$ cat src/rtl/fp_mult_arbiter.sv
// fp_mult_arbiter
// Shares one fixed-latency single-precision multiplier core between two
// requesters. Round-robin grant, tag pipeline that routes each result back to
// its owner, one-entry response register and sticky status per requester.
//
// Ports
//   clk, rst             clock (rising edge), async active-low reset
//   req_valid_i/ready_o  per-requester request handshake (ready is the grant)
//   req_a_i, req_b_i     operands, requester i at [32i+31:32i]
//   mul_valid_o/a_o/b_o  operation issued to the core (operands zero when idle)
//   mul_z_i/status_i     core result, LAT cycles after issue
//   rsp_valid_o/ready_i  per-requester response handshake
//   rsp_z_o/status_o     held result and its flags, requester i at slice i
//   sticky_o/clr_i       OR-accumulated flags and their per-requester clear
//
// state    | meaning
// IDLE     | no operation outstanding, eligible for a grant
// INFLIGHT | operation issued, tag travelling through the core pipeline
// HOLD     | result captured, waiting for the response handshake
module fp_mult_arbiter #(
  parameter int LAT = 2
) (
  input  logic        clk,
  input  logic        rst,
  input  logic [1:0]  req_valid_i,
  output logic [1:0]  req_ready_o,
  input  logic [63:0] req_a_i,
  input  logic [63:0] req_b_i,
  output logic        mul_valid_o,
  output logic [31:0] mul_a_o,
  output logic [31:0] mul_b_o,
  input  logic [31:0] mul_z_i,
  input  logic [5:0]  mul_status_i,
  output logic [1:0]  rsp_valid_o,
  input  logic [1:0]  rsp_ready_i,
  output logic [63:0] rsp_z_o,
  output logic [11:0] rsp_status_o,
  output logic [11:0] sticky_o,
  input  logic [1:0]  sticky_clr_i
);

  typedef enum logic [1:0] {IDLE, INFLIGHT, HOLD} state_t;

  state_t         state_q [2];
  logic           last_q;
  logic [LAT-1:0] tag_v_q;
  logic [LAT-1:0] tag_id_q;
  logic [31:0]    rsp_z_q      [2];
  logic [5:0]     rsp_status_q [2];
  logic [5:0]     sticky_q     [2];

  logic [1:0] elig;
  logic [1:0] grant;
  logic [1:0] cap;

  always_comb begin
    elig  = '0;
    cap   = '0;
    grant = '0;
    for (int i = 0; i < 2; i++) begin
      elig[i] = req_valid_i[i] && (state_q[i] == IDLE);
      cap[i]  = tag_v_q[LAT-1] && (tag_id_q[LAT-1] == 1'(i));
    end
    // Grant is suppressed while reset is asserted so nothing reaches the core.
    if (rst) begin
      if (elig == 2'b11) grant = last_q ? 2'b01 : 2'b10;
      else               grant = elig;
    end
  end

  assign req_ready_o = grant;
  assign mul_valid_o = |grant;

  always_comb begin
    mul_a_o = '0;
    mul_b_o = '0;
    if (grant[0]) begin
      mul_a_o = req_a_i[31:0];
      mul_b_o = req_b_i[31:0];
    end else if (grant[1]) begin
      mul_a_o = req_a_i[63:32];
      mul_b_o = req_b_i[63:32];
    end
  end

  always_comb begin
    rsp_valid_o  = '0;
    rsp_z_o      = '0;
    rsp_status_o = '0;
    sticky_o     = '0;
    for (int i = 0; i < 2; i++) begin
      rsp_valid_o[i]         = (state_q[i] == HOLD);
      rsp_z_o[32*i +: 32]    = rsp_z_q[i];
      rsp_status_o[6*i +: 6] = rsp_status_q[i];
      sticky_o[6*i +: 6]     = sticky_q[i];
    end
  end

  always_ff @(posedge clk or negedge rst) begin
    if (!rst) begin
      last_q   <= 1'b1;
      tag_v_q  <= '0;
      tag_id_q <= '0;
      for (int i = 0; i < 2; i++) begin
        state_q[i]      <= IDLE;
        rsp_z_q[i]      <= '0;
        rsp_status_q[i] <= '0;
        sticky_q[i]     <= '0;
      end
    end else begin
      if (|grant) last_q <= grant[1];

      tag_v_q[0]  <= |grant;
      tag_id_q[0] <= grant[1];
      for (int k = 1; k < LAT; k++) begin
        tag_v_q[k]  <= tag_v_q[k-1];
        tag_id_q[k] <= tag_id_q[k-1];
      end

      for (int i = 0; i < 2; i++) begin
        case (state_q[i])
          IDLE:     if (grant[i]) state_q[i] <= INFLIGHT;
          INFLIGHT: if (cap[i]) state_q[i] <= HOLD;
          HOLD:     if (rsp_ready_i[i]) state_q[i] <= IDLE;
          default:  state_q[i] <= IDLE;
        endcase

        if (cap[i]) begin
          rsp_z_q[i]      <= mul_z_i;
          rsp_status_q[i] <= mul_status_i;
        end

        // A clear does not drop flags captured in the same cycle.
        sticky_q[i] <= (sticky_clr_i[i] ? 6'd0 : sticky_q[i]) |
                       (cap[i] ? mul_status_i : 6'd0);
      end
    end
  end

endmodule
$ cat config.mk
export PLATFORM = asap7
export DESIGN_NAME = fp_mult_arbiter
export DESIGN_NICKNAME = d
export VERILOG_FILES = /design/src/rtl/fp_mult_arbiter.sv
export SDC_FILE = /design/constraint.sdc
export NUM_CORES = 1
export LEC_CHECK = 0
export BUFFER_PORTS_ARGS = -buffer_cell BUFx2_ASAP7_75t_R
export CORE_MARGIN = 1
export CORE_UTILIZATION = 49
export CORNER = BC
export DETAILED_ROUTE_END_ITERATION = 10
export PLACE_DENSITY = 0.88
export SETUP_SLACK_MARGIN = 15.0
export SLEW_MARGIN = 20
export SYNTH_ARGS = -nofsm -noshare
export SYNTH_HDL_FRONTEND = slang
export SYNTH_SLANG_ARGS = --single-unit
$ cat constraint.sdc
# times in ps, capacitances in fF
create_clock -name clk -period 320 [get_ports clk]
set_clock_uncertainty 15 [all_clocks]
set_input_delay 16 -clock clk [delete_from_list [all_inputs] [get_ports clk]]
set_output_delay 16 -clock clk [all_outputs]
set_load 10 [all_outputs]
$ cat asap7_excerpts/config.mk
# Some lines of asap7/config.mk
# A value set with ?= is a default, which the design's own settings replace.
export DONT_USE_CELLS          = *x1p*_ASAP7* *xp*_ASAP7*
export DONT_USE_CELLS          += SDF* ICG*
export IO_PLACER_H             ?= M4
export IO_PLACER_V             ?= M5
export PLACE_DENSITY ?= 0.60
export MIN_ROUTING_LAYER       ?= M2
export MIN_CLK_ROUTING_LAYER   ?= M4
export MAX_ROUTING_LAYER       ?= M7
$ cat asap7_excerpts/tech.lef
# Some lines of asap7/lef/asap7_tech_1x_201209.lef
LAYER M2
  TYPE ROUTING ;
  DIRECTION HORIZONTAL ;
  WIDTH 0.018 ;
  PITCH 0.045 0.036 ;
END M2
LAYER M3
  TYPE ROUTING ;
  DIRECTION VERTICAL ;
  PITCH 0.036 ;
  WIDTH 0.018 ;
END M3
LAYER M4
  TYPE ROUTING ;
  DIRECTION HORIZONTAL ;
  PITCH 0.048 ;
  WIDTH 0.024 ;
END M4
LAYER M5
  TYPE ROUTING ;
  DIRECTION VERTICAL ;
  PITCH 0.048 ;
  WIDTH 0.024 ;
END M5
LAYER M6
  TYPE ROUTING ;
  DIRECTION HORIZONTAL ;
  PITCH 0.064 ;
  WIDTH 0.032 ;
END M6
LAYER M7
  TYPE ROUTING ;
  DIRECTION VERTICAL ;
  PITCH 0.064 ;
  WIDTH 0.032 ;
  TYPE ROUTING ;
  DIRECTION VERTICAL ;
END M7
# Some lines of asap7/lef/asap7sc7p5t_28_R_1x_220121a.lef
SITE asap7sc7p5t
  CLASS CORE ;
  SIZE 0.054 BY 0.270 ;
END asap7sc7p5t
$ cat asap7_excerpts/setRC.tcl
# Some lines of asap7/setRC.tcl
# Resistance in kohm and capacitance in fF, per um of wire. Final timing uses extracted values instead.
set_layer_rc -layer M2 -resistance 4.62311E-02 -capacitance 1.84542E-01
set_layer_rc -layer M3 -resistance 3.63251E-02 -capacitance 1.53955E-01
set_layer_rc -layer M4 -resistance 2.03083E-02 -capacitance 1.89434E-01
set_layer_rc -layer M5 -resistance 1.93005E-02 -capacitance 1.71593E-01
set_layer_rc -layer M6 -resistance 1.18619E-02 -capacitance 1.76146E-01
set_layer_rc -layer M7 -resistance 1.25311E-02 -capacitance 1.47030E-01
set_wire_rc -signal -resistance 3.23151E-02 -capacitance 1.73323E-01
set_wire_rc -clock -resistance 5.13971E-02 -capacitance 1.44549E-01
$ cat asap7_excerpts/cells.lib
/* An excerpt, not the whole library; the values are those that the flow read. Cells: for some kinds
   of gate, the type with the most instances after synthesis (run 1). Some cells of the worst setup
   path after layout (run 1) are included. Some of that path's arcs have their delay table, in full.
   Of an arc's conditions, only those that set its delay on the path are kept. Further tables are
   examples, with their first few index points only. Units and nominal conditions, the same in each
   file, are given once. Everything else is left out. */
/* asap7/lib/NLDM/asap7sc7p5t_AO_RVT_FF_nldm_211120.lib.gz */
library (asap7sc7p5t_AO_RVT_FF_nldm_211120) {
  delay_model : table_lookup;
  capacitive_load_unit (1,ff);
  leakage_power_unit : "1pW";
  time_unit : "1ps";
  voltage_unit : "1V";
  input_threshold_pct_fall : 50;
  input_threshold_pct_rise : 50;
  nom_temperature : 0;
  nom_voltage : 0.77;
  output_threshold_pct_fall : 50;
  output_threshold_pct_rise : 50;
  slew_lower_threshold_pct_fall : 10;
  slew_lower_threshold_pct_rise : 10;
  slew_upper_threshold_pct_fall : 90;
  slew_upper_threshold_pct_rise : 90;
  operating_conditions (PVT_0P77V_0C) {
    process : 1;
    temperature : 0;
    voltage : 0.77;
  }
  lu_table_template (delay_template_7x7_x1) {
    variable_1 : input_net_transition;
    variable_2 : total_output_net_capacitance;
  }
  cell (AO21x1_ASAP7_75t_R) {
    area : 0.08748;
    leakage_power () {
      value : 82.0151;
    }
    pin (Y) {
      direction : output;
      function : "(A1 * A2) + (B)";
    }
    pin (A1) {
      direction : input;
      capacitance : 0.620008;
    }
    pin (A2) {
      direction : input;
      capacitance : 0.634173;
    }
    pin (B) {
      direction : input;
      capacitance : 0.634463;
    }
  }
  cell (AO32x2_ASAP7_75t_R) {
    area : 0.13122;
    pin (Y) {
      direction : output;
      function : "(A1 * A2 * A3) + (B1 * B2)";
      timing () {
        related_pin : "B1";
        timing_sense : positive_unate;
        timing_type : combinational;
        when : "(A1 * A2 * !A3 * B2)";
        cell_rise (delay_template_7x7_x1) {
          index_1 ("5, 10, 20, 40, 80, 160, 320");
          index_2 ("1.44, 2.88, 5.76, 11.52, 23.04, 46.08, 92.16");
          values ( \
            "20.9609, 24.0668, 29.1333, 37.7408, 53.4885, 84.0006, 144.688", \
            "22.4405, 25.5606, 30.5724, 39.2864, 54.9541, 85.5202, 146.243", \
            "25.3464, 28.4376, 33.4839, 42.0992, 57.8535, 88.376, 149.074", \
            "30.4069, 33.5523, 38.6468, 47.3031, 63.0406, 93.5743, 154.261", \
            "37.3266, 40.5936, 45.8214, 54.5964, 70.5234, 101.091, 161.728", \
            "46.2582, 49.7705, 55.274, 64.2043, 80.173, 110.89, 171.794", \
            "57.2332, 61.213, 67.2221, 76.6478, 92.905, 123.48, 184.184" \
          );
        }
      }
    }
    pin (A1) {
      direction : input;
      capacitance : 0.561922;
    }
    pin (A2) {
      direction : input;
      capacitance : 0.469544;
    }
    pin (A3) {
      direction : input;
      capacitance : 0.517215;
    }
    pin (B1) {
      direction : input;
      capacitance : 0.487359;
    }
    pin (B2) {
      direction : input;
      capacitance : 0.443631;
    }
  }
}
/* asap7/lib/NLDM/asap7sc7p5t_INVBUF_RVT_FF_nldm_220122.lib.gz */
library (asap7sc7p5t_INVBUF_RVT_FF_nldm_211120) {
  cell (INVx1_ASAP7_75t_R) {
    area : 0.04374;
    leakage_power () {
      value : 32.6162;
    }
    pin (Y) {
      direction : output;
      function : "!A";
    }
    pin (A) {
      direction : input;
      capacitance : 0.683716;
    }
  }
}
/* asap7/lib/NLDM/asap7sc7p5t_SIMPLE_RVT_FF_nldm_211120.lib.gz */
library (asap7sc7p5t_SIMPLE_RVT_FF_nldm_250407) {
  lu_table_template (delay_template_7x7) {
    variable_1 : input_net_transition;
    variable_2 : total_output_net_capacitance;
  }
  cell (AND3x1_ASAP7_75t_R) {
    area : 0.08748;
    cell_leakage_power : 64.4823;
    leakage_power () {
      value : 64.4823;
    }
    pin (Y) {
      direction : output;
      function : "(A * B * C)";
    }
    pin (A) {
      direction : input;
      capacitance : 0.653322;
    }
    pin (B) {
      direction : input;
      capacitance : 0.612447;
    }
    pin (C) {
      direction : input;
      capacitance : 0.645417;
    }
  }
  cell (AND4x1_ASAP7_75t_R) {
    area : 0.10206;
    pin (Y) {
      direction : output;
      function : "(A * B * C * D)";
      timing () {
        related_pin : "D";
        timing_sense : positive_unate;
        timing_type : combinational;
        cell_rise (delay_template_7x7) {
          index_1 ("5, 10, 20, 40, 80, 160, 320");
          index_2 ("0.72, 1.44, 2.88, 5.76, 11.52, 23.04, 46.08");
          values ( \
            "21.5407, 24.4278, 29.2699, 37.665, 53.196, 83.5155, 143.911", \
            "22.1376, 25.022, 29.858, 38.2563, 53.791, 84.1086, 144.489", \
            "23.1777, 26.0617, 30.894, 39.2961, 54.8279, 85.1505, 145.556", \
            "24.6138, 27.5692, 32.4811, 40.9674, 56.5559, 86.8762, 147.269", \
            "26.7493, 29.7651, 34.758, 43.3363, 59.0565, 89.5232, 149.919", \
            "29.9204, 33.1069, 38.3001, 47.0652, 62.9146, 93.4259, 153.977", \
            "34.1975, 37.717, 43.3561, 52.6223, 68.9572, 99.7136, 160.329" \
          );
        }
      }
    }
    pin (A) {
      direction : input;
      capacitance : 0.65759;
    }
    pin (B) {
      direction : input;
      capacitance : 0.613859;
    }
    pin (C) {
      direction : input;
      capacitance : 0.612111;
    }
    pin (D) {
      direction : input;
      capacitance : 0.630056;
    }
  }
}
/* asap7/lib/NLDM/asap7sc7p5t_SEQ_RVT_FF_nldm_220123.lib */
library (asap7sc7p5t_SEQ_RVT_FF_nldm_220123) {
  lu_table_template (delay_template_7x7) {
    variable_1 : input_net_transition;
    variable_2 : total_output_net_capacitance;
  }
  power_lut_template (passive_power_template_7x1) {
    variable_1 : input_transition_time;
  }
  cell (DFFASRHQNx1_ASAP7_75t_R) {
    area : 0.37908;
    leakage_power () {
      value : 190.671;
    }
    pin (QN) {
      direction : output;
      function : "IQN";
      timing () {
        related_pin : "CLK";
        timing_sense : non_unate;
        timing_type : rising_edge;
        cell_rise (delay_template_7x7) {
          index_1 ("5, 10, 20, 40, 80, 160, 320");
          index_2 ("0.72, 1.44, 2.88, 5.76, 11.52, 23.04, 46.08");
          values ( \
            "36.9439, 40.4758, 46.3054, 55.9834, 72.4464, 103.23, 163.707", \
            "38.459, 42.001, 47.8334, 57.5094, 74.0094, 104.727, 165.441", \
            "41.1668, 44.7092, 50.5411, 60.2201, 76.7139, 107.432, 168.159", \
            "45.1073, 48.6359, 54.4694, 64.1477, 80.6348, 111.372, 172.001", \
            "50.24, 53.786, 59.6159, 69.2883, 85.7843, 116.456, 177.253", \
            "56.9003, 60.432, 66.263, 75.9417, 92.3965, 123.158, 183.723", \
            "64.9872, 68.507, 74.3301, 83.9773, 100.474, 131.281, 191.669" \
          );
        }
      }
    }
    pin (CLK) {
      direction : input;
      capacitance : 0.503152;
      internal_power () {
        when : "(!D * !RESETN * !SETN * !QN)";
        rise_power (passive_power_template_7x1) {
          index_1 ("5, 10, 20");
          values ( \
            "0.3345, 0.32966, 0.324972" \
          );
        }
      }
    }
    pin (D) {
      direction : input;
      capacitance : 0.623429;
    }
    pin (RESETN) {
      direction : input;
      capacitance : 0.802909;
    }
    pin (SETN) {
      direction : input;
      capacitance : 1.16446;
    }
    ff (IQN,IQNN) {
      clear : "!SETN";
      clocked_on : "CLK";
      next_state : "!D";
      preset : "!RESETN";
    }
  }
}
# Word level (Yosys, flattened, before mapping)
# Index checks and enable logic that the tools add are counted.
# classes
magnitude_cmp	0
add_sub_neg	0
n_shift	0
multipliers	0
n_eq_ne	11
div	0
bitwise_logic	3
reduce_logical	9
muxes	19
# op_table
operator	n
two-way mux 32 bit	4
two-way mux 6 bit	4
two-way mux 2 bit	9
bitwise OR 6 bit	2
case mux 2 bit (3 select lines)	2
inequality test 2 bit (second input constant)	4
equality test 2 bit (second input constant)	3
AND reduction 3 bit	2
equality test 2 x 1 -> 1 bit (second input constant)	2
logical AND 1 bit	4
zero test 2 bit	2
inequality test 2 x 1 -> 1 bit (second input constant)	2
OR reduction 2 bit	1
NOT 1 bit	1
# word_totals
regBits	97
elab_cells	53
latchBits	0
romBits	0
ramBits	0
memories	0

# Depth between registers and ports, before layout
# Gate-level depths: netlist (run 1).
# depth
ltp_word	7
ltp_mapped	6
depth_no_buf	4

# Worst setup path before layout (run 1)
# No wires, ideal clock.
# synth_timing
path_type	register to output
start	register state_q[0] (netlist bit)
end	output port mul_a_o[23]
path_stages_with_launch	6
arrival_ps	177.9
path_buffers	1
required_ps	289.0
path_slack_ps	111.1
cell_sequence	DFFASRHQNx1 > AND4x1 > OAI21x1 > INVx3 > BUFx3 > AO32x1
# synth_via
elab_chain_len	7
# synth_lines
element	line	rtl
start: declaration	44	state_t state_q [2];
start signal: indexed assignment	105	state_q[i] <= IDLE;
start signal: indexed assignment	122	IDLE: if (grant[i]) state_q[i] <= INFLIGHT;
start signal: indexed assignment	123	INFLIGHT: if (cap[i]) state_q[i] <= HOLD;
zero test 2 bit (*)	61	elig[i] = req_valid_i[i] && (state_q[i] == IDLE);
logical AND 1 bit (*)	61	
equality test 2 bit	66	if (elig == 2'b11) grant = last_q ? 2'b01 : 2'b10;
two-way mux 2 bit (*)	66	
two-way mux 2 bit (*)	65	if (rst) begin
via req_ready_o[1]	26	output logic [1:0] req_ready_o,
two-way mux 32 bit (*)	80	end else if (grant[1]) begin
two-way mux 32 bit (*)	77	if (grant[0]) begin
end: declaration	30	output logic [31:0] mul_a_o,
# Mark *: on every way through the listed nets, which the timed path passes. The rest lies on a longest branch.

# Worst setup path after layout (run 1)
# layout_timing
start	register state_q[0] (netlist bit)
end	output port mul_b_o[20]
# layout_via
elab_chain_len	7
# layout_lines
element	line	rtl
zero test 2 bit (*)	61	
logical AND 1 bit (*)	61	
equality test 2 bit	66	
two-way mux 2 bit (*)	66	
two-way mux 2 bit (*)	65	
two-way mux 32 bit	80	
two-way mux 32 bit (*)	77	
end: declaration	31	output logic [31:0] mul_b_o,
# Every way passes the cells marked *; elsewhere a longest branch is shown, timed or not.

# The excerpt's cells in the synthesized netlist (run 1)
# synth_cells_by_type
lib_cell	n	total_area_um2
DFFASRHQNx1	97	36.771
INVx1	97	4.243
AO21x1	79	6.911
AO32x2	40	5.249
AND3x1	37	3.237
AND4x1	3	0.306
types not in the excerpt (15)	133	13.297
total	486	70.013

# Slew, load and delay along the final worst setup path (run 1)
# Extracted parasitics: loads include the wires, and delays are computed at the effective capacitance, not at the whole load.
# layout_launch
path_type	register to output
launch_clk_at_ps	49.9
# layout_path_arcs
lib_cell	arc	edges	wire_delay_in_ps	in_slew_ps	fanout	output_load_fF	cell_delay_ps	t_out_ps
DFFASRHQNx1	CLK -> QN	rise -> rise	0.0	22.1	4	3.57	53.1	103.0
AND4x1	D -> Y	rise -> rise	0.5	32.2	1	0.73	24.1	127.5
BUFx2	A -> Y	rise -> rise	0.1	10.5	2	2.23	15.7	143.3
OAI21x1	B -> Y	rise -> fall	0.2	10.0	2	4.10	14.7	158.2
INVx5	A -> Y	fall -> rise	0.3	25.6	67	42.69	23.6	182.1
AO32x2	B1 -> Y	rise -> rise	20.4	86.2	1	0.89	36.7	239.2
BUFx2	A -> Y	rise -> rise	0.1	15.0	1	10.53	27.6	266.9
# layout_capture
arrival_ps	268.7
required_ps	289.0
path_slack_ps	20.3

==> report_table.html, run 1 <==
<table>
<tr><th>Metric</th><th>Value</th></tr>
<tr><th colspan="2">Routing</th></tr>
<tr><td>Initial drt markers</td><td>257</td></tr>
<tr><td>Mean routed wirelength per cell</td><td>2.28 µm</td></tr>
<tr><td>Total length of routed wires</td><td>2640 µm</td></tr>
<tr><td>Detail Route M3 WL</td><td>1200 µm</td></tr>
<tr><td>Post-detailed-route via-to-cell ratio</td><td>6.90</td></tr>
<tr><td>Post-route antenna net violation count</td><td>0</td></tr>
<tr><td>Total M4 wirelength after detailed routing</td><td>561 µm</td></tr>
<tr><td>Drt first pass iters</td><td>4</td></tr>
<tr><td>M2 WL</td><td>655 µm</td></tr>
<tr><td>DR DRC count</td><td>0</td></tr>
<tr><td>Routed via count</td><td>8001</td></tr>
<tr><th colspan="2">Run</th></tr>
<tr><td>Number of max-cap violations</td><td>0</td></tr>
<tr><th colspan="2">Timing</th></tr>
<tr><td>Fmax</td><td>3340 MHz</td></tr>
<tr><td>Number of pins exceeding their max-slew limit in the final report</td><td>36</td></tr>
<tr><td>Clock period minus worst slack</td><td>300 ps</td></tr>
<tr><td>Final Hold Fails</td><td>21</td></tr>
<tr><td>Final number of setup-violating endpoints</td><td>0</td></tr>
<tr><td>Actual transition at the worst max-transition pin</td><td>333 ps</td></tr>
<tr><td>Worst hold margin</td><td>-23.3 ps</td></tr>
<tr><td>Relative slew slack</td><td>-4.11%</td></tr>
<tr><td>Setup repair after global routing missed its margin</td><td>no</td></tr>
<tr><td>Final cycle utilization of the critical path</td><td>93.6%</td></tr>
<tr><td>Final-layout setup total negative slack</td><td>0 ps</td></tr>
<tr><th colspan="2">Worst setup path</th></tr>
<tr><td>Type of the setup path with the least slack</td><td>flip-flop to primary output</td></tr>
<tr><td>Data required, critical path</td><td>289 ps</td></tr>
<tr><td>Maximum fanout along the worst path</td><td>67</td></tr>
<tr><td>CP arrival</td><td>269 ps</td></tr>
<tr><td>Count of cells along the worst register-to-register path</td><td>5</td></tr>
<tr><td>Setup crit start kind</td><td>flip-flop</td></tr>
<tr><td>Endpoint class of the critical path</td><td>primary output</td></tr>
<tr><th colspan="2">Global routing</th></tr>
<tr><td>Number of global-route vias before repair</td><td>7280</td></tr>
<tr><td>First-pass GRT wire length</td><td>3910 µm</td></tr>
<tr><td>Total grt overflow</td><td>0</td></tr>
<tr><td>Largest net degree at the start of global routing</td><td>165</td></tr>
<tr><td>Global router's overall resource usage</td><td>16.0%</td></tr>
<tr><th colspan="2">Synthesis</th></tr>
<tr><td>Synthesized netlist cell count</td><td>486</td></tr>
<tr><td>Total of flip-flops plus latches after synthesis</td><td>97</td></tr>
<tr><td>Cell Area, Synth</td><td>70.0 µm²</td></tr>
<tr><td>Yosys warning count</td><td>1</td></tr>
<tr><td>Sequential cell area fraction in the yosys report</td><td>52.5%</td></tr>
<tr><td>Post-synth cell types</td><td>21</td></tr>
<tr><td>Mean instance size in the synthesized netlist</td><td>0.144 µm²</td></tr>
<tr><th colspan="2">Power and ir drop</th></tr>
<tr><td>Leakage dissipation</td><td>56.0 nW</td></tr>
<tr><td>Maximum vdd drop</td><td>12.2 mV</td></tr>
<tr><td>Power Density</td><td>26100 mW/mm²</td></tr>
<tr><th colspan="2">Finish</th></tr>
<tr><td>Filler Cell Count</td><td>525</td></tr>
<tr><td>Post-synthesis to final-layout area growth</td><td>61.2%</td></tr>
<tr><td>ANT cells</td><td>0</td></tr>
<tr><td>Top library cells by usage in the layout, fill and taps aside</td><td>510 x BUFx2_ASAP7_75t_R, 97 x INVx1_ASAP7_75t_R, 97 x DFFASRHQNx1_ASAP7_75t_R, 97 x TIEHIx1_ASAP7_75t_R, 79 x AO21x1_ASAP7_75t_R</td></tr>
<tr><td>Area occupied by multi-input gates</td><td>24.8 µm²</td></tr>
<tr><td>Register Area</td><td>36.8 µm²</td></tr>
<tr><td>Share of post-route cells with drive strength above 1</td><td>57.2%</td></tr>
<tr><td>Most common cell after layout, fill and taps aside</td><td>BUFx2_ASAP7_75t_R</td></tr>
<tr><td>Layout Nets</td><td>1242</td></tr>
<tr><th colspan="2">Place</th></tr>
<tr><td>HPWL after detailed placement</td><td>1710 µm</td></tr>
<tr><td>Placer's final routability congestion estimate</td><td>0.696</td></tr>
<tr><td>Count of input and output buffers</td><td>330</td></tr>
<tr><th colspan="2">Floorplan</th></tr>
<tr><td>Height of the chip</td><td>14.0 µm</td></tr>
<tr><td>Row count</td><td>43</td></tr>
<tr><td>Die span in x</td><td>14.0 µm</td></tr>
<tr><td>Initial Util</td><td>50.8%</td></tr>
<tr><td>CORE AREA</td><td>138 µm²</td></tr>
<tr><td>Floorplan die area</td><td>195 µm²</td></tr>
<tr><td>I/O pin count</td><td>331</td></tr>
<tr><th colspan="2">Outcome</th></tr>
<tr><td>Outcome</td><td>complete, but fails checks</td></tr>
<tr><td>Violated checks</td><td>negative hold slack, max-slew violations</td></tr>
<tr><th colspan="2">Clock tree</th></tr>
<tr><td>Total CTS buffers</td><td>9</td></tr>
<tr><td>Count of clock tree sinks</td><td>97</td></tr>
<tr><td>Number of buffers added for setup after CTS</td><td>0</td></tr>
<tr><td>Cell at the root of the clock tree</td><td>BUFx4_ASAP7_75t_R</td></tr>
<tr><td>CTS clk-pin slew, worst paths</td><td>22 ps</td></tr>
<tr><td>Clock latency on the worst-skew pair</td><td>50 ps</td></tr>
<tr><td>Maximum root-to-sink buffer count</td><td>2</td></tr>
<tr><td>CTS tree</td><td>built</td></tr>
<tr><td>H-tree depth reported by CTS</td><td>3</td></tr>
<tr><th colspan="2">Hold path</th></tr>
<tr><td>Hold WC Path Type</td><td>primary input to asynchronous set/reset pin</td></tr>
</table>
-- kinds of logic (layout without fill, tap and decap cells) --
family | Yosys count | after routing | share of synthesized area (%)
AOI/OAI and AO/OA | 161 | 161 | 24.3
buffers and inverters | 140 | 631 | 12.0
DFF | 97 | 97 | 52.5
other | 1 | 97 | 0.0625
and+or+nand+nor | 87 | 87 | 11.0
-- report_power, final --
| part | internal, mW | total (mW) | switching [mW] |
|---|---|---|---|
| Clock | 0.108 | 0.283 | 0.175 |
| Combinational | 0.561 | 1.88 | 1.31 |
| Sequential | 0.703 | 0.785 | 0.0814 |
-- layout make-up --
type                    instances  share of cell area (%)
inverters                      98                    3.85
clock buffers                  11                    1.08
clock inverters                 5                   0.878
well taps                      86                    2.22
repair buffers                517                    33.6
multi-input cells             248                    22.0
flip-flops and latches         97                    32.6
tie cells                      97                    3.76
-- cell usage after synthesis --
library cell | count | share of area (%)
INVx3_ASAP7_75t_R | 1 | 0.10
AND3x1_ASAP7_75t_R | 37 | 4.6
AO32x2_ASAP7_75t_R | 40 | 7.5
BUFx2_ASAP7_75t_R | 30 | 3.1
NOR2x1_ASAP7_75t_R | 4 | 0.50
BUFx12f_ASAP7_75t_R | 5 | 1.9
OR3x1_ASAP7_75t_R | 2 | 0.25
NAND2x1_ASAP7_75t_R | 5 | 0.62
NAND3x1_ASAP7_75t_R | 1 | 0.23
AO32x1_ASAP7_75t_R | 25 | 4.2
OA21x2_ASAP7_75t_R | 4 | 0.58
AO22x1_ASAP7_75t_R | 3 | 0.56
DFFASRHQNx1_ASAP7_75t_R | 97 | 53
OR2x2_ASAP7_75t_R | 1 | 0.12
AO21x1_ASAP7_75t_R | 79 | 9.9
AND4x1_ASAP7_75t_R | 3 | 0.44
OAI21x1_ASAP7_75t_R | 10 | 1.7
AND2x2_ASAP7_75t_R | 34 | 4.2
TIEHIx1_ASAP7_75t_R | 1 | 0.062
INVx1_ASAP7_75t_R | 97 | 6.1
BUFx3_ASAP7_75t_R | 7 | 0.87
-- sequential cells by signal (all words and copies together), names as in the netlist --
register and cells:
sticky_o 12, rsp_status_o 12, last_q 1, tag_id_q 2, tag_v_q 2, rsp_z_o 64
state_q 4
-- stage by stage --
step	cells	total power, mW	worst slack, ps	instance area (µm²)	utilization [%]
2_1_floorplan	582	2.19	111	74.2	-
3_3_place_gp	963	2.55	76.9	97.5	70.7
3_5_place_dp	963	2.56	73.6	97.5	70.7
4_1_cts	1157	2.91	16.5	113	81.7
5_1_grt	1159	3.00	16.3	113	81.8
6_report	1159	2.94	20.3	113	81.8
-- per-layer routing --
metal  track usage [%]  vias to the layer above
M7                   0                        -
M6                   0                        0
M5                7.94                        2
M4                10.7                      237
M3                30.3                     1081
M2                30.9                     3954
M1                   -                     2727
-- final timing paths --
check	from	endpoint	slack [ps]
min in group clk	sticky_clr_i[0]	sticky_o[3]	6
setup reg to reg	tag_id_q[1]	rsp_z_o[32]	74
setup / recovery	state_q[0]	mul_b_o[20]	20
max in group asynchronous	rst	last_q	146
hold reg to reg	tag_id_q[0]	tag_id_q[1]	16
hold / removal	rst	rsp_z_o[42]	-23
-- worst max-delay path, stage by stage, from the launching register on --
cell	delay [ps]
DFFASRHQNx1_ASAP7_75t_R	53
AND4x1_ASAP7_75t_R	24
BUFx2_ASAP7_75t_R	16
OAI21x1_ASAP7_75t_R	15
INVx5_ASAP7_75t_R	24
AO32x2_ASAP7_75t_R	37
BUFx2_ASAP7_75t_R	28
-- repair_timing --
action | CTS | global route
endpoints found under the setup margin | 0 | 52
gates resized for setup | 0 | 3
hold endpoints to repair | 188 | 4
hold buffers | 178 | 2
No activity file was read; power rests on OpenSTA's default activity.
==> run 2: changes to the inputs <==
--- a/config.mk
+++ b/config.mk
@@ -6,5 +6,5 @@
 export NUM_CORES = 1
 export LEC_CHECK = 0
-export BUFFER_PORTS_ARGS = -buffer_cell BUFx2_ASAP7_75t_R
+export BUFFER_PORTS_ARGS = -buffer_cell BUFx4_ASAP7_75t_R
 export CORE_MARGIN = 1
 export CORE_UTILIZATION = 49
==> constraint.sdc (replaced) <==
# times in ps, capacitances in fF
create_clock -name clk -period 320 [get_ports clk]
set_clock_uncertainty 15 [all_clocks]
set_input_delay 64 -clock clk [delete_from_list [all_inputs] [get_ports clk]]
set_output_delay 64 -clock clk [all_outputs]
set_load 10 [all_outputs]
==> run 2 against run 1 <==
Compared with the run above: the flow now finishes without violations; total power increased by 4.9%; critical path type unchanged; critical path depth down 1; sequential share of layout area grew 0.093 points; largest power group unchanged; sequential power down 1%.
==> report_table.html, run 2 (same netlist as run 1, synthesis figures left out) <==
<table>
<tr><th>Metric</th><th>Value</th></tr>
<tr><th colspan="2">Hold path</th></tr>
<tr><td>Hold WC Path Type</td><td>primary input to flip-flop</td></tr>
<tr><td>Number of stages on the worst hold path</td><td>2</td></tr>
<tr><td>Worst min-delay path startpoint</td><td>sticky_clr_i[1]</td></tr>
<tr><th colspan="2">Worst setup path</th></tr>
<tr><td>CP bufs+invs</td><td>2 (-1)</td></tr>
<tr><td>Crit. path cell count</td><td>5 (-1)</td></tr>
<tr><td>Type of the setup path with the least slack</td><td>flip-flop to primary output</td></tr>
<tr><td>Reg2reg end</td><td>rsp_z_o[43]</td></tr>
<tr><td>Capturing element of the worst setup path</td><td>mul_b_o[22]</td></tr>
<tr><td>R2R Path Start</td><td>tag_id_q[1]</td></tr>
<tr><td>Largest stage delay, worst path</td><td>48 ps (-5 ps)</td></tr>
<tr><td>Highest-delay cell along the critical path</td><td>DFFASRHQNx1_ASAP7_75t_R</td></tr>
<tr><td>Setup crit start kind</td><td>flip-flop</td></tr>
<tr><td>Data required, critical path</td><td>241 ps (-48 ps)</td></tr>
<tr><td>CP arrival</td><td>233 ps (-36 ps)</td></tr>
<tr><td>Endpoint class of the critical path</td><td>primary output</td></tr>
<tr><td>Startpoint of the worst setup timing path</td><td>state_q[1]</td></tr>
<tr><td>Reg-to-reg slack, setup</td><td>108 ps (+34 ps)</td></tr>
<tr><td>Maximum fanout along the worst path</td><td>66 (-1.5%)</td></tr>
<tr><td>Count of cells along the worst register-to-register path</td><td>3 (-2)</td></tr>
<tr><td>Crit-path cells</td><td>AND4x1 -&gt; NOR2x1 -&gt; BUFx10 -&gt; AO32x2 -&gt; BUFx6f</td></tr>
<tr><td>Cell type group with the largest total delay on the critical path</td><td>flip-flops</td></tr>
<tr><th colspan="2">Global routing</th></tr>
<tr><td>Number of global-route vias before repair</td><td>6591 (-9.5%)</td></tr>
<tr><td>Total grt overflow</td><td>0 (unchanged)</td></tr>
<tr><td>Global router's overall resource usage</td><td>14.5% (-1.6 points)</td></tr>
<tr><td>First-pass GRT wire length</td><td>3540 µm (-9.6%)</td></tr>
<tr><td>Largest net degree at the start of global routing</td><td>102 (-38%)</td></tr>
<tr><th colspan="2">Timing</th></tr>
<tr><td>Actual transition at the worst max-transition pin</td><td>122 ps (-211 ps)</td></tr>
<tr><td>Final-layout setup total negative slack</td><td>0 ps (unchanged)</td></tr>
<tr><td>Relative slew slack</td><td>61.9% (+66 points)</td></tr>
<tr><td>Final cycle utilization of the critical path</td><td>97.4% (+3.7 points)</td></tr>
<tr><td>Clock period minus worst slack</td><td>312 ps (+11.9 ps)</td></tr>
<tr><td>Worst hold margin</td><td>13.9 ps (+37.2 ps)</td></tr>
<tr><td>Final number of setup-violating endpoints</td><td>0 (unchanged)</td></tr>
<tr><td>Fmax</td><td>3210 MHz (-3.8%)</td></tr>
<tr><td>Number of pins exceeding their max-slew limit in the final report</td><td>0 (-100%)</td></tr>
<tr><td>Setup repair after global routing missed its margin</td><td>yes</td></tr>
<tr><td>Final Hold Fails</td><td>0 (-100%)</td></tr>
<tr><td>Worst path setup slack after routing</td><td>8.42 ps (-11.9 ps)</td></tr>
<tr><th colspan="2">Power and ir drop</th></tr>
<tr><td>Leakage dissipation</td><td>63.8 nW (+14%)</td></tr>
<tr><td>Fraction of power consumed by the clock network</td><td>8.4% (-1.2 points)</td></tr>
<tr><td>Power Density</td><td>27400 mW/mm² (+5.2%)</td></tr>
<tr><td>Power share of the combinational group</td><td>66.6% (+2.9 points)</td></tr>
<tr><td>Power dissipated by switching net loads</td><td>1.52 mW (-3.4%)</td></tr>
<tr><td>Seq pwr share</td><td>25.1% (-1.6 points)</td></tr>
<tr><td>Overall power consumption</td><td>3.09 mW (+4.9%)</td></tr>
<tr><td>Maximum vdd drop</td><td>13.0 mV (+7.2%)</td></tr>
<tr><td>Fraction of power spent switching nets</td><td>49.1% (-4.2 points)</td></tr>
<tr><td>Cell internal power dissipation</td><td>1.57 mW (+15%)</td></tr>
<tr><th colspan="2">Floorplan</th></tr>
<tr><td>Height of the chip</td><td>14.0 µm (unchanged)</td></tr>
<tr><td>Floorplan die area</td><td>195 µm² (unchanged)</td></tr>
<tr><td>I/O pin count</td><td>331 (unchanged)</td></tr>
<tr><td>Initial Util</td><td>50.8% (unchanged)</td></tr>
<tr><td>Row count</td><td>43 (unchanged)</td></tr>
<tr><td>CORE AREA</td><td>138 µm² (unchanged)</td></tr>
<tr><td>Die span in x</td><td>14.0 µm (unchanged)</td></tr>
<tr><th colspan="2">Clock tree</th></tr>
<tr><td>Maximum root-to-sink buffer count</td><td>2 (unchanged)</td></tr>
<tr><td>Total CTS buffers</td><td>9 (unchanged)</td></tr>
<tr><td>CTS clk-pin slew, worst paths</td><td>19 ps (-3 ps)</td></tr>
<tr><td>Count of clock tree sinks</td><td>97 (unchanged)</td></tr>
<tr><td>H-tree depth reported by CTS</td><td>3 (unchanged)</td></tr>
<tr><td>Clock latency on the worst-skew pair</td><td>48 ps (-3 ps)</td></tr>
<tr><td>CTS tree</td><td>built</td></tr>
<tr><td>Hold buffers post-CTS</td><td>0 (-100%)</td></tr>
<tr><td>Cell at the root of the clock tree</td><td>BUFx4_ASAP7_75t_R</td></tr>
<tr><th colspan="2">Finish</th></tr>
<tr><td>Filler Cell Count</td><td>604 (+15%)</td></tr>
<tr><td>Top library cells by usage in the layout, fill and taps aside</td><td>276 x BUFx4_ASAP7_75t_R, 97 x INVx1_ASAP7_75t_R, 97 x DFFASRHQNx1_ASAP7_75t_R, 97 x TIEHIx1_ASAP7_75t_R, 79 x AO21x1_ASAP7_75t_R</td></tr>
<tr><td>Post-synthesis to final-layout area growth</td><td>60.8%</td></tr>
<tr><td>Max reg flops</td><td>64 (unchanged)</td></tr>
<tr><td>Most common cell after layout, fill and taps aside</td><td>BUFx4_ASAP7_75t_R</td></tr>
<tr><td>ANT cells</td><td>0 (unchanged)</td></tr>
<tr><td>Layout Nets</td><td>1070 (-14%)</td></tr>
<tr><td>Share of post-route cells with drive strength above 1</td><td>48.9% (-8.3 points)</td></tr>
<tr><th colspan="2">Routing</th></tr>
<tr><td>Mean routed wirelength per cell</td><td>2.48 µm (+9.2%)</td></tr>
<tr><td>Drt first pass iters</td><td>4 (unchanged)</td></tr>
<tr><td>Initial drt markers</td><td>122 (-53%)</td></tr>
<tr><td>Routed via count</td><td>6861 (-14%)</td></tr>
<tr><td>Post-route antenna net violation count</td><td>0 (unchanged)</td></tr>
<tr><td>Post-detailed-route via-to-cell ratio</td><td>6.96 (+0.80%)</td></tr>
<tr><td>DR DRC count</td><td>0 (unchanged)</td></tr>
<tr><td>Total length of routed wires</td><td>2450 µm (-7.1%)</td></tr>
<tr><th colspan="2">Run</th></tr>
<tr><td>Number of max-cap violations</td><td>0 (unchanged)</td></tr>
<tr><th colspan="2">Place</th></tr>
<tr><td>Count of input and output buffers</td><td>330 (unchanged)</td></tr>
<tr><td>Placer's final routability congestion estimate</td><td>0.714 (+2.6%)</td></tr>
<tr><td>HPWL after detailed placement</td><td>1860 µm (+9.1%)</td></tr>
<tr><td>Setup slack at placement</td><td>25.0 ps (-48.6 ps)</td></tr>
<tr><th colspan="2">Outcome</th></tr>
<tr><td>Outcome</td><td>completed</td></tr>
</table>
## run 2: cell count changes in the layout (fill, tap and decap cells not counted), sizes merged
cell	delta
INV	-1
CKINVDC	-2
BUF	-170
## run 2: area by class of cell
class	instances	area (µm²)	area share, %
Timing Repair Buffer	345	38.3	34.0
Clock inverter	2	0.146	0.130
Sequential cell	97	36.8	32.7
Inverter	98	4.32	3.83
Clock buffer	13	1.52	1.35
Multi-Input combinational cell	248	24.8	22.0
Tie cell	97	4.24	3.77
Tap cell	86	2.51	2.23
## run 2: layer usage
| layer | part of all wire [%] | vias to the layer above | track usage [%] | wire, µm |
|---|---|---|---|---|
| M6 | 0.16 | 0 | 0.228 | 4 |
| M1 | - | 2382 | - | - |
| M5 | 8.0 | 4 | 6.92 | 196 |
| M7 | 0 | - | 0 | 0 |
| M3 | 44 | 769 | 26.4 | 1090 |
| M4 | 20 | 214 | 11.5 | 479 |
| M2 | 28 | 3492 | 27.4 | 679 |
## run 2: stage by stage
stage	std cells	utilization, %	cell area [µm²]
global placement	966	78.0	108
detailed placement	966	78.0	108
global route	986	81.6	113
floorplan	582	-	74.2
CTS	985	80.3	111
finish	986	81.6	113
## run 2: worst min-delay path by stage
stage / end / slack, ps
after global routing: sticky_o[9] / 11
after detailed placement: tag_v_q[1] / 16
after CTS: sticky_o[9] / 12
after floorplan: tag_id_q[1] / 16
after global placement: tag_v_q[1] / 16
final: sticky_o[9] / 14
## run 2: power groups by stage
stage / clock [mW] / sequential (mW) / combinational, mW
after floorplan: 0 / 0.782 / 1.40
after CTS: 0.262 / 0.775 / 2.01
final: 0.259 / 0.774 / 2.06
after detailed placement: 0 / 0.793 / 1.97
after global routing: 0.275 / 0.783 / 2.10
after global placement: 0 / 0.789 / 1.96
## run 2: what timing repair did
action                     CTS  global route
gates resized for setup     64            61
setup buffers                4             1
setup endpoints to repair   64            64
pin swaps                    1            33
hold endpoints to repair     0             0
==> run 3: changes to the inputs <==
Settings changed: BUFFER_PORTS_ARGS -buffer_cell BUFx4_ASAP7_75t_R to not set, CORE_UTILIZATION 49 to 65, DONT_BUFFER_PORTS set to 1, PLACE_DENSITY 0.88 to 0.85.
==> run 3 against run 2 <==
Compared with the run above: routed wire length fell by 9.9%; sequential cell count unchanged; sequential share of layout area increased by 13 points; register-to-register slack got worse by 19 ps; global-route usage grew 2.3 points; total power down 16%; count of clock-buffer cells in the layout shrank 2; combinational power is 24% lower; final cell count decreased by 30%; critical endpoint is now mul_a_o[23].
==> report_table.html, run 3 (same netlist as run 1, synthesis figures left out) <==
<table>
<tr><th>Metric</th><th>Value</th></tr>
<tr><th colspan="2">Global routing</th></tr>
<tr><td>Largest net degree at the start of global routing</td><td>98 (-3.9%)</td></tr>
<tr><td>First-pass GRT wire length</td><td>3080 µm (-13%)</td></tr>
<tr><td>Total grt overflow</td><td>0 (unchanged)</td></tr>
<tr><td>Global router's overall resource usage</td><td>16.8% (+2.3 points)</td></tr>
<tr><td>Number of global-route vias before repair</td><td>5125 (-22%)</td></tr>
<tr><th colspan="2">Worst setup path</th></tr>
<tr><td>Reg2reg end</td><td>rsp_z_o[0]</td></tr>
<tr><td>Largest stage delay, worst path</td><td>52 ps (+4 ps)</td></tr>
<tr><td>Crit-path cells</td><td>AND4x1 -&gt; OAI21x1 -&gt; INVx3 -&gt; BUFx12f -&gt; AO32x1 -&gt; BUFx6f</td></tr>
<tr><td>CP arrival</td><td>233 ps (about the same)</td></tr>
<tr><td>Endpoint class of the critical path</td><td>primary output</td></tr>
<tr><td>Maximum fanout along the worst path</td><td>18 (-73%)</td></tr>
<tr><td>Type of the setup path with the least slack</td><td>flip-flop to primary output</td></tr>
<tr><td>Highest-delay cell along the critical path</td><td>DFFASRHQNx1_ASAP7_75t_R</td></tr>
<tr><td>Count of cells along the worst register-to-register path</td><td>4 (+1)</td></tr>
<tr><td>Reg-to-reg slack, setup</td><td>90 ps (-19 ps)</td></tr>
<tr><td>Setup crit start kind</td><td>flip-flop</td></tr>
<tr><td>Data required, critical path</td><td>241 ps (about the same)</td></tr>
<tr><td>R2R Path Start</td><td>tag_v_q[1]</td></tr>
<tr><th colspan="2">Floorplan</th></tr>
<tr><td>I/O pin count</td><td>331 (unchanged)</td></tr>
<tr><td>Row count</td><td>38 (-12%)</td></tr>
<tr><td>Floorplan die area</td><td>153 µm² (-21%)</td></tr>
<tr><td>Die span in x</td><td>12.4 µm (-11%)</td></tr>
<tr><td>Height of the chip</td><td>12.4 µm (-11%)</td></tr>
<tr><td>CORE AREA</td><td>106 µm² (-23%)</td></tr>
<tr><td>Initial Util</td><td>66.2% (+15 points)</td></tr>
<tr><th colspan="2">Routing</th></tr>
<tr><td>DR DRC count</td><td>0 (unchanged)</td></tr>
<tr><td>M2 WL</td><td>457 µm (-33%)</td></tr>
<tr><td>Total M4 wirelength after detailed routing</td><td>590 µm (+23%)</td></tr>
<tr><td>Post-route antenna net violation count</td><td>0 (unchanged)</td></tr>
<tr><td>Initial drt markers</td><td>212 (+74%)</td></tr>
<tr><td>Post-detailed-route via-to-cell ratio</td><td>8.36 (+20%)</td></tr>
<tr><td>Mean routed wirelength per cell</td><td>3.20 µm (+29%)</td></tr>
<tr><td>Routed via count</td><td>5780 (-16%)</td></tr>
<tr><td>Detail Route M3 WL</td><td>924 µm (-15%)</td></tr>
<tr><td>Drt first pass iters</td><td>4 (unchanged)</td></tr>
<tr><td>Total length of routed wires</td><td>2210 µm (-9.9%)</td></tr>
<tr><th colspan="2">Power and ir drop</th></tr>
<tr><td>Maximum vdd drop</td><td>15.1 mV (+16%)</td></tr>
<tr><td>Fraction of power spent switching nets</td><td>56.4% (+7.2 points)</td></tr>
<tr><td>Leakage dissipation</td><td>37.8 nW (-41%)</td></tr>
<tr><td>Cell internal power dissipation</td><td>1.13 mW (-28%)</td></tr>
<tr><td>Power dissipated by switching net loads</td><td>1.46 mW (-3.8%)</td></tr>
<tr><td>Seq pwr share</td><td>30.0% (+4.9 points)</td></tr>
<tr><td>Power Density</td><td>31900 mW/mm² (+16%)</td></tr>
<tr><td>Power share of the combinational group</td><td>60.1% (-6.5 points)</td></tr>
<tr><td>Overall power consumption</td><td>2.59 mW (-16%)</td></tr>
<tr><td>Fraction of power consumed by the clock network</td><td>9.9% (+1.5 points)</td></tr>
<tr><th colspan="2">Finish</th></tr>
<tr><td>ANT cells</td><td>0 (unchanged)</td></tr>
<tr><td>Post-synthesis to final-layout area growth</td><td>16.1%</td></tr>
<tr><td>Max reg flops</td><td>64 (unchanged)</td></tr>
<tr><td>Share of post-route cells with drive strength above 1</td><td>25.2% (-24 points)</td></tr>
<tr><td>Final Instance Count excl. Fillers</td><td>691 (-30%)</td></tr>
<tr><td>Layout Nets</td><td>784 (-27%)</td></tr>
<tr><td>Finished Cell Area</td><td>81.3 µm² (-28%)</td></tr>
<tr><td>Area occupied by multi-input gates</td><td>24.8 µm² (unchanged)</td></tr>
<tr><td>Top library cells by usage in the layout, fill and taps aside</td><td>97 x INVx1_ASAP7_75t_R, 97 x DFFASRHQNx1_ASAP7_75t_R, 97 x TIEHIx1_ASAP7_75t_R, 79 x AO21x1_ASAP7_75t_R, 40 x AO32x2_ASAP7_75t_R</td></tr>
<tr><td>Register Area</td><td>36.8 µm² (unchanged)</td></tr>
<tr><td>Filler Cell Count</td><td>458 (-24%)</td></tr>
<tr><th colspan="2">Timing</th></tr>
<tr><td>Worst hold margin</td><td>3.28 ps (-10.6 ps)</td></tr>
<tr><td>Number of pins exceeding their max-slew limit in the final report</td><td>0 (unchanged)</td></tr>
<tr><td>Clock period minus worst slack</td><td>312 ps (+0.604 ps)</td></tr>
<tr><td>Setup repair after global routing missed its margin</td><td>yes</td></tr>
<tr><td>Fmax</td><td>3200 MHz (-0.19%)</td></tr>
<tr><td>Relative slew slack</td><td>55.8% (-6.1 points)</td></tr>
<tr><td>Final-layout setup total negative slack</td><td>0 ps (unchanged)</td></tr>
<tr><td>Actual transition at the worst max-transition pin</td><td>141 ps (+19.5 ps)</td></tr>
<tr><td>Final Hold Fails</td><td>0 (unchanged)</td></tr>
<tr><td>Final cycle utilization of the critical path</td><td>97.6% (+0.19 points)</td></tr>
<tr><td>Final number of setup-violating endpoints</td><td>0 (unchanged)</td></tr>
<tr><th colspan="2">Place</th></tr>
<tr><td>Post-DP Area</td><td>76.8 µm² (-29%)</td></tr>
<tr><td>Placer's final routability congestion estimate</td><td>0.729 (+2.0%)</td></tr>
<tr><td>HPWL after detailed placement</td><td>1710 µm (-8.2%)</td></tr>
<tr><td>Count of input and output buffers</td><td>0 (-100%)</td></tr>
<tr><td>Placed insts</td><td>650 (-33%)</td></tr>
<tr><th colspan="2">Clock tree</th></tr>
<tr><td>CTS tree</td><td>built</td></tr>
<tr><td>Cell at the root of the clock tree</td><td>BUFx2_ASAP7_75t_R</td></tr>
<tr><td>Count of clock tree sinks</td><td>97 (unchanged)</td></tr>
<tr><td>Maximum root-to-sink buffer count</td><td>2 (unchanged)</td></tr>
<tr><td>Clock latency on the worst-skew pair</td><td>51 ps (+4 ps)</td></tr>
<tr><td>Total CTS buffers</td><td>9 (unchanged)</td></tr>
<tr><td>H-tree depth reported by CTS</td><td>3 (unchanged)</td></tr>
<tr><td>CTS clk-pin slew, worst paths</td><td>38 ps (+19 ps)</td></tr>
<tr><th colspan="2">Outcome</th></tr>
<tr><td>Outcome</td><td>completed</td></tr>
<tr><th colspan="2">Hold path</th></tr>
<tr><td>Number of stages on the worst hold path</td><td>2 (unchanged)</td></tr>
<tr><td>Hold path endpoint</td><td>rsp_z_o[31]</td></tr>
<tr><td>Hold WC Path Type</td><td>primary input to flip-flop</td></tr>
<tr><td>Worst min-delay path startpoint</td><td>mul_z_i[31]</td></tr>
<tr><th colspan="2">Run</th></tr>
<tr><td>Number of max-cap violations</td><td>0 (unchanged)</td></tr>
</table>
==> run 3: stage by stage <==
| stage | util, % | worst slack (ps) |
|---|---|---|
| floorplan | - | 47.3 |
| global placement | 72.6 | 27.4 |
| detailed placement | 72.6 | 25.1 |
| CTS | 76.1 | 13.1 |
| global route | 76.8 | 1.84 |
| finish | 76.8 | 7.82 |
==> run 3: layout make-up <==
cell class                 count  area share (%)
clock buffer                  11            1.31
clock inverter                 5            1.17
inverter                      98            5.31
multi-input combinational    248            30.5
sequential                    97            45.2
tap                           76            2.73
tie                           97            5.22
timing repair buffer          59            8.54
==> run 3: worst max path at each step <==
stage               startpoint           to  slack [ps]
floorplan                  rst  mul_a_o[23]          47
global placement           rst  mul_a_o[21]          27
detailed placement         rst   mul_b_o[0]          25
CTS                 state_q[1]   mul_b_o[8]          13
global route        state_q[1]  mul_a_o[23]           2
finish              state_q[1]  mul_a_o[23]           8
==> run 3: power by group through the flow <==
| stage | Combinational [mW] | Clock, mW | Sequential (mW) |
|---|---|---|---|
| 2_1_floorplan | 1.40 | 0 | 0.782 |
| 3_3_place_gp | 1.49 | 0 | 0.791 |
| 3_5_place_dp | 1.50 | 0 | 0.794 |
| 4_1_cts | 1.54 | 0.254 | 0.778 |
| 5_1_grt | 1.58 | 0.268 | 0.784 |
| 6_report | 1.56 | 0.256 | 0.776 |
==> run 3: worst max-delay path: cells and delay by family (launching register included) <==
kind | cells | cell delay, ps
flops | 1 | 52
simple gates | 1 | 30
compound gates | 2 | 42
buf+inv | 3 | 51
==> run 3: routing by layer <==
layer / vias up / GRT usage [%] / share of wire (%)
M7: - / 0 / 0
M6: 0 / 0 / 0.82
M5: 12 / 8.71 / 9.8
M4: 215 / 17.2 / 27
M3: 909 / 30.1 / 42
M2: 2833 / 28.7 / 21
M1: 1811 / - / -
==> run 3: what timing repair did <==
item / CTS / global route
cloned: 1 / 1
setup buffers: 2 / 2
pin swaps: 13 / 40
hold buffers: 13 / 6
hold endpoints to repair: 111 / 6
setup endpoints to repair: 64 / 64
